===== src/rtl/led_pwm_fader.sv =====
// rtl/led_pwm_fader.sv - breathing-LED fader: four-phase ramp/hold FSM driving a glitch-free registered PWM.
// Optional build macro LED_FADE_GAMMA_EN selects a square-law duty curve instead of linear.
module led_pwm_fader #(
  parameter int PWM_BITS   = 8,
  parameter int STEP       = 1,
  parameter int HOLD_TICKS = 16
) (
  input  logic                clk,
  input  logic                rst,
  input  logic                tick,
  input  logic                enable,
  output logic                led,
  output logic [PWM_BITS-1:0] level,
  output logic [1:0]          phase
);

  typedef enum logic [1:0] {
    RAMP_UP   = 2'd0,
    HOLD_HI   = 2'd1,
    RAMP_DOWN = 2'd2,
    HOLD_LO   = 2'd3
  } phase_t;

  localparam logic [PWM_BITS-1:0] LVL_MAX = '1;
  localparam logic [PWM_BITS-1:0] STEP_N  = PWM_BITS'(STEP);
  // A hold length of zero behaves as a single tick.
  localparam logic [16:0] HOLD_W = (HOLD_TICKS == 0) ? 17'd1 : 17'(HOLD_TICKS);

  logic [PWM_BITS-1:0] r_pwm_cnt;
  logic [PWM_BITS-1:0] r_duty;
  logic                r_led;
  logic [PWM_BITS-1:0] r_level;
  phase_t              r_phase;
  logic [15:0]         r_hold;

  logic [PWM_BITS:0]   w_sum;
  logic [16:0]         w_hold_inc;
  logic                w_hold_done;
  logic [PWM_BITS-1:0] w_duty_next;

  assign w_sum       = {1'b0, r_level} + {1'b0, STEP_N};
  assign w_hold_inc  = {1'b0, r_hold} + 17'd1;
  assign w_hold_done = (w_hold_inc >= HOLD_W);

`ifdef LED_FADE_GAMMA_EN
  logic [PWM_BITS-1:0] w_sq_lo_unused;
  assign {w_duty_next, w_sq_lo_unused} = {{PWM_BITS{1'b0}}, r_level} * {{PWM_BITS{1'b0}}, r_level};
`else
  assign w_duty_next = r_level;
`endif

  always_ff @(posedge clk) begin
    if (rst) begin
      r_pwm_cnt <= '0;
      r_duty    <= '0;
      r_led     <= 1'b0;
      r_level   <= '0;
      r_phase   <= RAMP_UP;
      r_hold    <= '0;
    end else begin
      r_pwm_cnt <= r_pwm_cnt + 1'b1;
      // Duty only changes at the wrap so every period is whole.
      if (r_pwm_cnt == LVL_MAX) begin
        r_duty <= w_duty_next;
      end
      r_led <= enable && (r_pwm_cnt < r_duty);

      if (!enable) begin
        r_level <= '0;
        r_phase <= RAMP_UP;
        r_hold  <= '0;
      end else if (tick) begin
        case (r_phase)
          RAMP_UP: begin
            if (w_sum >= {1'b0, LVL_MAX}) begin
              r_level <= LVL_MAX;
              r_hold  <= '0;
              r_phase <= HOLD_HI;
            end else begin
              r_level <= w_sum[PWM_BITS-1:0];
            end
          end
          HOLD_HI: begin
            if (w_hold_done) begin
              r_hold  <= '0;
              r_phase <= RAMP_DOWN;
            end else begin
              r_hold <= w_hold_inc[15:0];
            end
          end
          RAMP_DOWN: begin
            if (STEP_N >= r_level) begin
              r_level <= '0;
              r_hold  <= '0;
              r_phase <= HOLD_LO;
            end else begin
              r_level <= r_level - STEP_N;
            end
          end
          HOLD_LO: begin
            if (w_hold_done) begin
              r_hold  <= '0;
              r_phase <= RAMP_UP;
            end else begin
              r_hold <= w_hold_inc[15:0];
            end
          end
        endcase
      end
    end
  end

  assign led   = r_led;
  assign level = r_level;
  assign phase = r_phase;

endmodule


===== config.mk =====
export PLATFORM = asap7
export DESIGN_NAME = led_pwm_fader
export DESIGN_NICKNAME = d
export VERILOG_FILES = /design/src/rtl/led_pwm_fader.sv
export SDC_FILE = /design/constraint.sdc
export NUM_CORES = 1
export LEC_CHECK = 0
export ABC_AREA = 1
export BUFFER_PORTS_ARGS = -buffer_cell BUFx2_ASAP7_75t_R
export CORE_MARGIN = 1
export CORE_UTILIZATION = 53
export CORNER = BC
export DETAILED_ROUTE_END_ITERATION = 16
export HOLD_SLACK_MARGIN = 6.0
export PLACE_DENSITY = 0.73
export SLEW_MARGIN = 10
export SYNTH_ARGS = -nofsm -noshare
export SYNTH_HDL_FRONTEND = slang
export SYNTH_SLANG_ARGS = --single-unit

===== constraint.sdc =====
# times in ps, capacitances in fF
create_clock -name clk -period 320 [get_ports clk]
set_input_delay 48 -clock clk [delete_from_list [all_inputs] [get_ports clk]]
set_output_delay 48 -clock clk [all_outputs]
set_load 1 [all_outputs]

==> results of run 1 <==
## cell usage after synthesis, drive strengths merged
cell	n
INV	40
AND2	6
OR2	1
OA22	1
OA21	21
AOI22	1
MAJ	2
BUF	13
AND3	9
AOI21	26
AOI221	1
AO21	19
AO32	1
DFFHQN	31
NAND2	19
NOR2	26
NAND3	5
AND4	1
XOR2	6
OAI21	8
XNOR2	1
NOR3	1
OA211	1
AO22	2
## cell type report
class	count	area (um^2)
fillers	318	22.6
multi-input cells	158	17.2
repair buffers	14	1.02
well taps	54	1.57
clock buffers	7	0.714
flip-flops and latches	31	9.04
inverters	40	1.79
## metal layers
| metal | wire length (um) | share of wire | vias up | track usage |
|---|---|---|---|---|
| M1 | - | - | 794 | - |
| M2 | 197 | 0.41 | 1026 | 0.161 |
| M3 | 234 | 0.49 | 77 | 0.139 |
| M4 | 35 | 0.073 | 12 | 0.0268 |
| M5 | 10 | 0.021 | 0 | 0.0203 |
| M6 | 0 | 0 | 0 | 0 |
| M7 | 0 | 0 | - | 0 |
## power groups by stage
| stage | clock network [mW] | logic (mW) | registers, mW |
|---|---|---|---|
| global route | 0.106 | 0.0360 | 0.152 |
| detailed placement | 0 | 0.0343 | 0.158 |
| CTS | 0.102 | 0.0345 | 0.152 |
| floorplan | 0 | 0.0360 | 0.155 |
| finish | 0.100 | 0.0343 | 0.152 |
| global placement | 0 | 0.0345 | 0.158 |
## layout by cell type, fill, tap and decap left out, drive strengths merged, types with 2 or more instances in the layout
cell    synthesis  layout
OAI21           8       8
AND3            9       9
BUF            13      21
DFFHQN         31      31
AO21           19      19
AO22            2       2
AOI21          26      26
OA21           21      21
XOR2            6       6
NAND3           5       5
MAJ             2       2
AND2            6       6
NAND2          19      19
NOR2           26      26
INV            40      40
## worst max-delay path, delay by kind of cell (launching register included)
kind            cells  cell delay, ps
compound gates      3              74
flops               1              64
simple gates        4              78
## through the flow
stage          power (mW)  std cells  hold WS, ps
6_report            0.287        304         37.1
5_1_grt             0.295        304         35.5
4_1_cts             0.289        304         37.1
3_5_place_dp        0.192        297         46.4
3_3_place_gp        0.193        297         46.6
2_1_floorplan       0.191        242         45.2
## worst max path at each step
stage / start / end / slack (ps) / cells after the start
2_1_floorplan: r_pwm_cnt[0] / r_duty[7] / 117 / 9
3_3_place_gp: level[0] / r_hold[0] / 97 / 7
3_5_place_dp: level[1] / r_hold[0] / 92 / 7
4_1_cts: level[1] / r_hold[0] / 95 / 7
5_1_grt: level[1] / r_hold[3] / 87 / 7
6_report: level[1] / r_hold[0] / 94 / 7
## state kept, by name (all words and copies together) (netlist names)
name,count
level,8
r_hold,4
led,1
r_duty,8
phase,2
r_pwm_cnt,8
## kinds of logic after synthesis
group	Yosys count	synth area share
AO/OA/AOI/OAI	81	0.297
XOR/XNOR	7	0.0385
adder cells (fa/ha/maj)	2	0.00888
buffers and inverters	53	0.111
flip-flops	31	0.306
AND/OR/NAND/NOR	68	0.239
==> summary.md, run 1 <==
| Metric | Value |
|---|---|
| Final period utilization | `0.706` |
| Global-route wire length before repair | `803 um` |
| Worst-Margin Slew | `79.3 ps` |
| Max-slew headroom | `0.752` |
| Leakage | `19.4 nW` |
| CTS Root Cell | `BUFx2` |
| Post-synth top area cell | `DFFHQNx1` |
| Core Footprint | `53.9 um^2` |
| Layout cell share with drive strength beyond 1 | `0.300` |
| Post-CTS Resized | `0` |
| Die area | `about 90 um^2` |
| Setup violators final | `0` |
| DP Worst Slack | `92.1 ps` |
| Clock Sinks | `31` |
| Critical-path cell list | `NOR2x2 > NAND3x1 > NOR3x1 > OAI21x1 > AOI21x1 > AO21x2 > NOR2x2` |
| Via count | `1909` |
| Hold depth | `4` |
| Setup Fix Bufs, Post-CTS | `0` |
| Synth Instances | `242` |
| Arr. time, crit path | `256 ps` |
| Final core utilization | `0.582` |
| Diode count | `0` |
| First-pass DRT Iterations | `3` |
| Port buffer count | `14` |
| Max stage delay on crit path | `64 ps` |
| Worst Hold End | `level[7]` |
| Cell Pwr Density | `9150 mW/mm^2` |
| Comb power frac | `0.120` |
| Cell Int Power | `0.212 mW` |
| Distinct cells, synth | `31` |
| Vias/cell | `between 6 and 7` |
| Max-Cap Viols | `0` |
| Startpoint types | `flip-flop` |
| Setup ws final | `94.1 ps` |
| GP Congestion | `0.524` |
| Kind of critical path | `flip-flop to flip-flop` |
| Sw Share | `0.260` |
| Status | `finished clean` |
| Critical path data required time | `between 300 and 400 ps` |
| Yosys reg bits | `31` |
| R2R cell count | `7` |
| Initial DRC count | `25` |
| Die Width | `roughly 9.5 um` |
| Largest net degree at the start of global routing | `18` |
| Initial Util | `0.548` |
| Hold Startpoint | `enable` |
| CTS H-tree depth | `2` |
| Worst-path clk slew | `22 ps` |
| P_sw | `0.0747 mW` |
| VDD IR max | `2.25 mV` |
| Routed Antenna Nets | `0` |
| Ys Warns | `1` |
| CTS tree | `done` |
| Total CTS buffers | `5` |
| Setup_tns | `0 ps` |
| # DRC | `0` |
| Max Clk Rate | `4.43 GHz` |
| Hpwl dp | `361 um` |
| RSZ-0062 raised after global routing | `false` |
| Std-Cell Rows | `27` |
| Placed cell areas | `30.7 um^2` |
| Clk pwr share | `0.350` |
| Fin crit period | `226 ps` |
| Final Hold Fails | `0` |
| Crit-path max FO | `8` |
| Total Wirelength | `around 480 um` |
| Mapped cell area | `29.5 um^2` |
| I/O pins | `15` |
| Die H | `9.47 um` |
| Vias in the first global route | `1796` |
| R2r setup slk | `94 ps` |
| Seq/Total Area, Yosys | `0.306` |
| Total GRT Usage | `0.0715` |
| Mapped Avg Cell Area | `0.122 um^2` |
| NumNets Final | `254` |
| Ranking of synthesized cells by area | `DFFHQNx1 (31%), AOI21x1 (10%), OA21x2 (7.3%), NOR2x1 (5.6%), INVx1 (5.5%)` |
| Area Overhead vs Synth | `6.22%` |
| Post-synth top area share | `0.306` |
| R2r endpoint | `r_hold[0]` |
| Endpoint class of the critical path | `flip-flop` |
| Clock Skews | `approximately 3.1 ps` |
| Worst flop-to-flop path startpoint | `level[1]` |
| Final Max Slew Viols | `0` |
| Final instance area | `31.4 um^2` |
| Routed wire per std cell | `1.57 um` |
| Net count after synthesis | `246` |
| Max Root-Sink Buffers | `2` |
| Worst path slowest cell | `DFFHQNx1` |
| Hold Crit Class | `input pin to flip-flop` |
| Most common cell on crit path | `NOR2x2` |
| Sequential power share | `0.530` |
| Skew-Pair Late Insertion Delay | `about 37 ps` |
| Total congestion overflow | `0` |
| CTS Hold Buffers Added | `0` |
(Power assumes the default switching activity.)
==> inputs of run 2 (changes only) <==
==> constraint.sdc (replaced) <==
# times in ps, capacitances in fF
create_clock -name clk -period 225 [get_ports clk]
set_input_delay 33.75 -clock clk [delete_from_list [all_inputs] [get_ports clk]]
set_output_delay 33.75 -clock clk [all_outputs]
set_load 1 [all_outputs]
==> run 2 against run 1 <==
Net effect:
- sequential cell count is the same
- highest routed layer unchanged
- clock skew shrank 0.36 ps
- clock-buffer cell count shrank 1
- via count grew 2.1%
==> summary.md, run 2 (same netlist as run 1, synthesis figures left out) <==
| Metric | Value |
|---|---|
| Crit-path max FO | `8` |
| I/O pins | `15` |
| Initial Util | `0.548` |
| Comb power frac | `0.142` |
| Largest net degree at the start of global routing | `18` |
| Final Hold Fails | `0` |
| Setup violators final | `0` |
| Total power | `0.377 mW` |
| Startpoint types | `flip-flop` |
| Final Max Slew Viols | `0` |
| Clock Sinks | `31` |
| Vias/cell | `6.21` |
| Total congestion overflow | `0` |
| Diode count | `0` |
| Critical-path cell list | `NOR2x2 > INVx1 > NOR3x1 > OAI21x1 > AOI21x1 > AO21x2 > NOR2x2` |
| Cell Pwr Density | `11800 mW/mm^2` |
| P_sw | `0.106 mW` |
| CTS tree | `done` |
| Worst flop-to-flop path startpoint | `level[5]` |
| Max Root-Sink Buffers | `2` |
| Arr. time, crit path | `241 ps` |
| Fin crit period | `212 ps` |
| M3 usage | `0.136` |
| Status | `finished clean` |
| Sequential power share | `0.568` |
| VDD IR max | `between 2 and 3 mV` |
| Std-Cell Rows | `27` |
| Total GRT Usage | `0.0711` |
| Area Overhead vs Synth | `8.49%` |
| Kind of critical path | `flip-flop to flip-flop` |
| Clk pwr share | `0.289` |
| Routed Antenna Nets | `0` |
| Hold Crit Class | `input pin to flip-flop` |
| CTS Hold Buffers Added | `0` |
| Max Clk Rate | `between 4 and 5 GHz` |
| Layout fillers | `298` |
| Initial DRC count | `15` |
| CP Launch Point | `level[5]` |
| CTS H-tree depth | `2` |
| Hpwl dp | `around 370 um` |
| Most common cell on crit path | `NOR2x2` |
| Skew-Pair Late Insertion Delay | `37 ps` |
| Die Width | `9.47 um` |
| Routed wire per std cell | `1.52 um` |
| First-pass DRT Iterations | `2` |
| Leakage | `20.5 nW` |
| RSZ-0062 raised after global routing | `false` |
| Worst-Margin Slew | `76.6 ps` |
| Max-slew headroom | `0.761` |
| Setup Fix Bufs, Post-CTS | `0` |
| Hold Startpoint | `rst` |
| CTS Root Cell | `BUFx2` |
| Max-Cap Viols | `0` |
| GP Congestion | `approximately 0.54` |
| Most frequent cells in the layout | `INVx1 (37), DFFHQNx1 (31), AOI21x1 (26), OA21x2 (21), BUFx2 (20)` |
| Critical path data required time | `roughly 250 ps` |
| Commonest non-fill, non-tap cell in the layout | `INVx1` |
| # DRC | `0` |
| M4 Routed Length | `32 um` |
| Vias in the first global route | `approximately 1800` |
| Setup_tns | `0 ps` |
| Post-CTS Resized | `0` |
| Worst-path clk slew | `22 ps` |
| Global-route wire length before repair | `802 um` |
| Final period utilization | `0.940` |
| Layout cell share with drive strength beyond 1 | `0.327` |
| Global routing's busiest layer | `M2` |
| Sw Share | `0.280` |
| Clock Skews | `2.78 ps` |
| Via count | `around 2000` |
| Grt M2 use | `0.165` |
| Max stage delay on crit path | `60 ps` |
| NumNets Final | `264` |
| M2 WL | `206 um` |
| Die area | `89.6 um^2` |
| Worst path slowest cell | `DFFHQNx1` |
| Core Footprint | `53.9 um^2` |
| Endpoint class of the critical path | `flip-flop` |
| Total Wirelength | `477 um` |
| Cell Int Power | `around 0.27 mW` |
| Port buffer count | `14` |
| Die H | `9.47 um` |
| Total CTS buffers | `5` |
| Detail Route M3 WL | `228 um` |
| Grt M4 use | `0.0208` |
==> run 2: cell types whose count changed in the layout (fill, tap and decap cells not counted), sizes merged <==
cell / delta
INV: +1
BUF: +9
==> run 2: power groups by stage <==
stage,sequential [mW],combinational (mW),clock (mW)
after global placement,0.223,0.0537,0
after floorplan,0.220,0.0511,0
after CTS,0.214,0.0538,0.112
after global routing,0.215,0.0559,0.118
final,0.215,0.0537,0.109
after detailed placement,0.223,0.0536,0
==> run 2: metal layers <==
metal | vias up | part of all wire
M1 | 814 | -
M6 | 0 | 0
M2 | 1049 | 0.43
M3 | 76 | 0.48
M7 | - | 0
M4 | 11 | 0.067
M5 | 0 | 0.021
==> run 2: cell type report <==
cell class,count,area (um^2),share of cell area
multi-input combinational,158,17.2,0.538
clock buffer,6,0.437,0.0136
timing repair buffer,24,1.90,0.0591
sequential,31,9.04,0.282
clock inverter,1,0.0729,0.00227
inverter,40,1.79,0.0560
tap,54,1.57,0.0491
==> run 2: worst max-delay path: cells and delay by family (launching register included) <==
kind            cells  cell delay, ps
flops               1              60
compound gates      3              74
buf+inv             1              18
simple gates        3              50
==> run 2: metrics by stage <==
step / hold slack, ps / cell area [um^2] / worst slack (ps) / cells / utilization
global placement: 46.5 / 31.5 / 14.4 / 307 / 0.585
CTS: 21.6 / 32.0 / 14.5 / 314 / 0.594
floorplan: 45.2 / 29.5 / 21.6 / 242 / -
detailed placement: 46.2 / 31.5 / 11.4 / 307 / 0.585
global route: 20.6 / 32.0 / 7.84 / 314 / 0.594
finish: 22.3 / 32.0 / 13.4 / 314 / 0.594
==> run 2: worst paths after layout <==
kind	to	slack, ps	depth (start not counted)
max reg2reg	r_hold[0]	13	7
max	r_hold[0]	13	7
min reg2reg	r_hold[3]	47	3
min	phase[0]	22	4
==> inputs of run 3 (changes only) <==
--- a/config.mk
+++ b/config.mk
@@ -12,7 +12,7 @@
 export CORNER = BC
 export DETAILED_ROUTE_END_ITERATION = 16
 export HOLD_SLACK_MARGIN = 6.0
-export PLACE_DENSITY = 0.73
+export PLACE_DENSITY = 0.81
 export SLEW_MARGIN = 10
 export SYNTH_ARGS = -nofsm -noshare
 export SYNTH_HDL_FRONTEND = slang
==> run 3 against run 2 <==
Net effect:
- critical endpoint unchanged
- largest power group unchanged
- clock power up 29%
- power increased by 8.4%
- cell count rose by 0.32%
- largest cell class unchanged
- worst setup slack improved by 1.2 ps
- non-clock buffer count up 1
==> summary.md, run 3 (same netlist as run 1, synthesis figures left out) <==
| Metric | Value |
|---|---|
| Final period utilization | `0.935` |
| # DRC | `0` |
| Hold Crit Class | `input pin to flip-flop` |
| Clock Sinks | `31` |
| Arr. time, crit path | `around 240 ps` |
| Final Max Slew Viols | `0` |
| NumNets Final | `265` |
| Endpoint class of the critical path | `flip-flop` |
| Setup violators final | `0` |
| GP Congestion | `0.509` |
| Max-slew headroom | `0.754` |
| Clock Skews | `2.55 ps` |
| Status | `finished clean` |
| Core Footprint | `between 50 and 60 um^2` |
| Max Root-Sink Buffers | `2` |
| Layout cell share with drive strength beyond 1 | `0.330` |
| Setup Fix Bufs, Post-CTS | `0` |
| Max Clk Rate | `between 4 and 5 GHz` |
| Crit-path max FO | `8` |
| First-pass DRT Iterations | `3` |
| Vias/cell | `around 6.2` |
| Total power | `0.409 mW` |
| Leakage | `20.8 nW` |
| Worst-Margin Slew | `between 70 and 80 ps` |
| Kind of critical path | `flip-flop to flip-flop` |
| CTS Root Cell | `BUFx2` |
| Diode count | `0` |
| Die H | `9.47 um` |
| Initial DRC count | `14` |
| Routed wire per std cell | `1.51 um` |
| Initial Util | `0.548` |
| Hold_ws | `~23 ps` |
| Via count | `1961` |
| Hpwl dp | `373 um` |
| Largest net degree at the start of global routing | `18` |
| Post-CTS Resized | `0` |
| Final Hold Fails | `0` |
| CTS tree | `done` |
| Total CTS buffers | `5` |
| RSZ-0062 raised after global routing | `false` |
| Routed Antenna Nets | `0` |
| I/O pins | `15` |
| Startpoint types | `flip-flop` |
| Critical path data required time | `254 ps` |
| Total Wirelength | `about 480 um` |
| Setup_tns | `0 ps` |
| Total congestion overflow | `0` |
| Vias in the first global route | `1785` |
| Fin crit period | `210 ps` |
| VDD IR max | `2.69 mV` |
| Global-route wire length before repair | `810 um` |
| Skew-Pair Late Insertion Delay | `36 ps` |
| Die Width | `9.47 um` |
| Max-Cap Viols | `0` |
| Std-Cell Rows | `27` |
| Die area | `89.6 um^2` |
| CTS H-tree depth | `2` |
| Most frequent cells in the layout | `INVx1 (37), DFFHQNx1 (31), AOI21x1 (26), OA21x2 (21)` |
| Worst-path clk slew | `~21 ps` |
| Commonest non-fill, non-tap cell in the layout | `INVx1` |
| Port buffer count | `14` |
| Cell Pwr Density | `12600 mW/mm^2` |
| CTS Hold Buffers Added | `0` |
| Area Overhead vs Synth | `9.48%` |
| Total GRT Usage | `0.0718` |
-- run 3: cell types whose count changed in the layout (fill, tap and decap cells not counted) --
| cell | change |
|---|---|
| BUFx3 | +1 |
| BUFx12 | +1 |
| BUFx4f | +1 |
| INVx3 | -1 |
| BUFx2 | -1 |
-- run 3: layer usage --
metal	global-route usage	vias to the layer above	wire, um	part of all wire
M7	0	-	0	0
M3	0.141	77	233	0.49
M5	0.0222	0	10	0.021
M6	0	0	0	0
M4	0.0222	13	32	0.067
M1	-	816	-	-
M2	0.163	1055	200	0.42
-- run 3: layout make-up --
type	count	area (um^2)
timing repair buffer	25	1.98
clock buffer	7	0.714
fill	288	21.6
multi-input combinational	158	17.2
sequential	31	9.04
inverter	40	1.79
tap	54	1.57
-- run 3: per-stage QoR --
step / std cells / setup WS [ps] / utilization / instance area (um^2)
floorplan: 242 / 21.6 / - / 29.5
global placement: 308 / 17.5 / 0.586 / 31.6
detailed placement: 308 / 14.0 / 0.586 / 31.6
CTS: 315 / 15.6 / 0.600 / 32.3
global route: 315 / 9.60 / 0.600 / 32.3
finish: 315 / 14.6 / 0.600 / 32.3
-- run 3: path summary, 6_finish.rpt --
| kind | depth (start not counted) | endpoint | from | slack [ps] |
|---|---|---|---|---|
| max | 7 | r_hold[0] | level[3] | 15 |
| min | 3 | level[7] | rst | 23 |
| max reg2reg | 7 | r_hold[0] | level[3] | 15 |
| min reg2reg | 3 | r_hold[3] | r_hold[3] | 46 |
-- run 3: critical path, cell delays in order, from the launching register on --
cell and delay [ps]:
DFFHQNx1 54, NOR2x2 23, NAND3x1 28, NOR3x1 14, OAI21x1 15, AOI21x1 26
AO21x2 33, NOR2x2 7
-- run 3: report_power, final --
group          switching [mW]  internal [mW]  total [mW]
combinational          0.0299         0.0238      0.0537
clock                  0.0704         0.0705       0.141
sequential            0.00458          0.210       0.214
total                   0.105          0.304       0.409
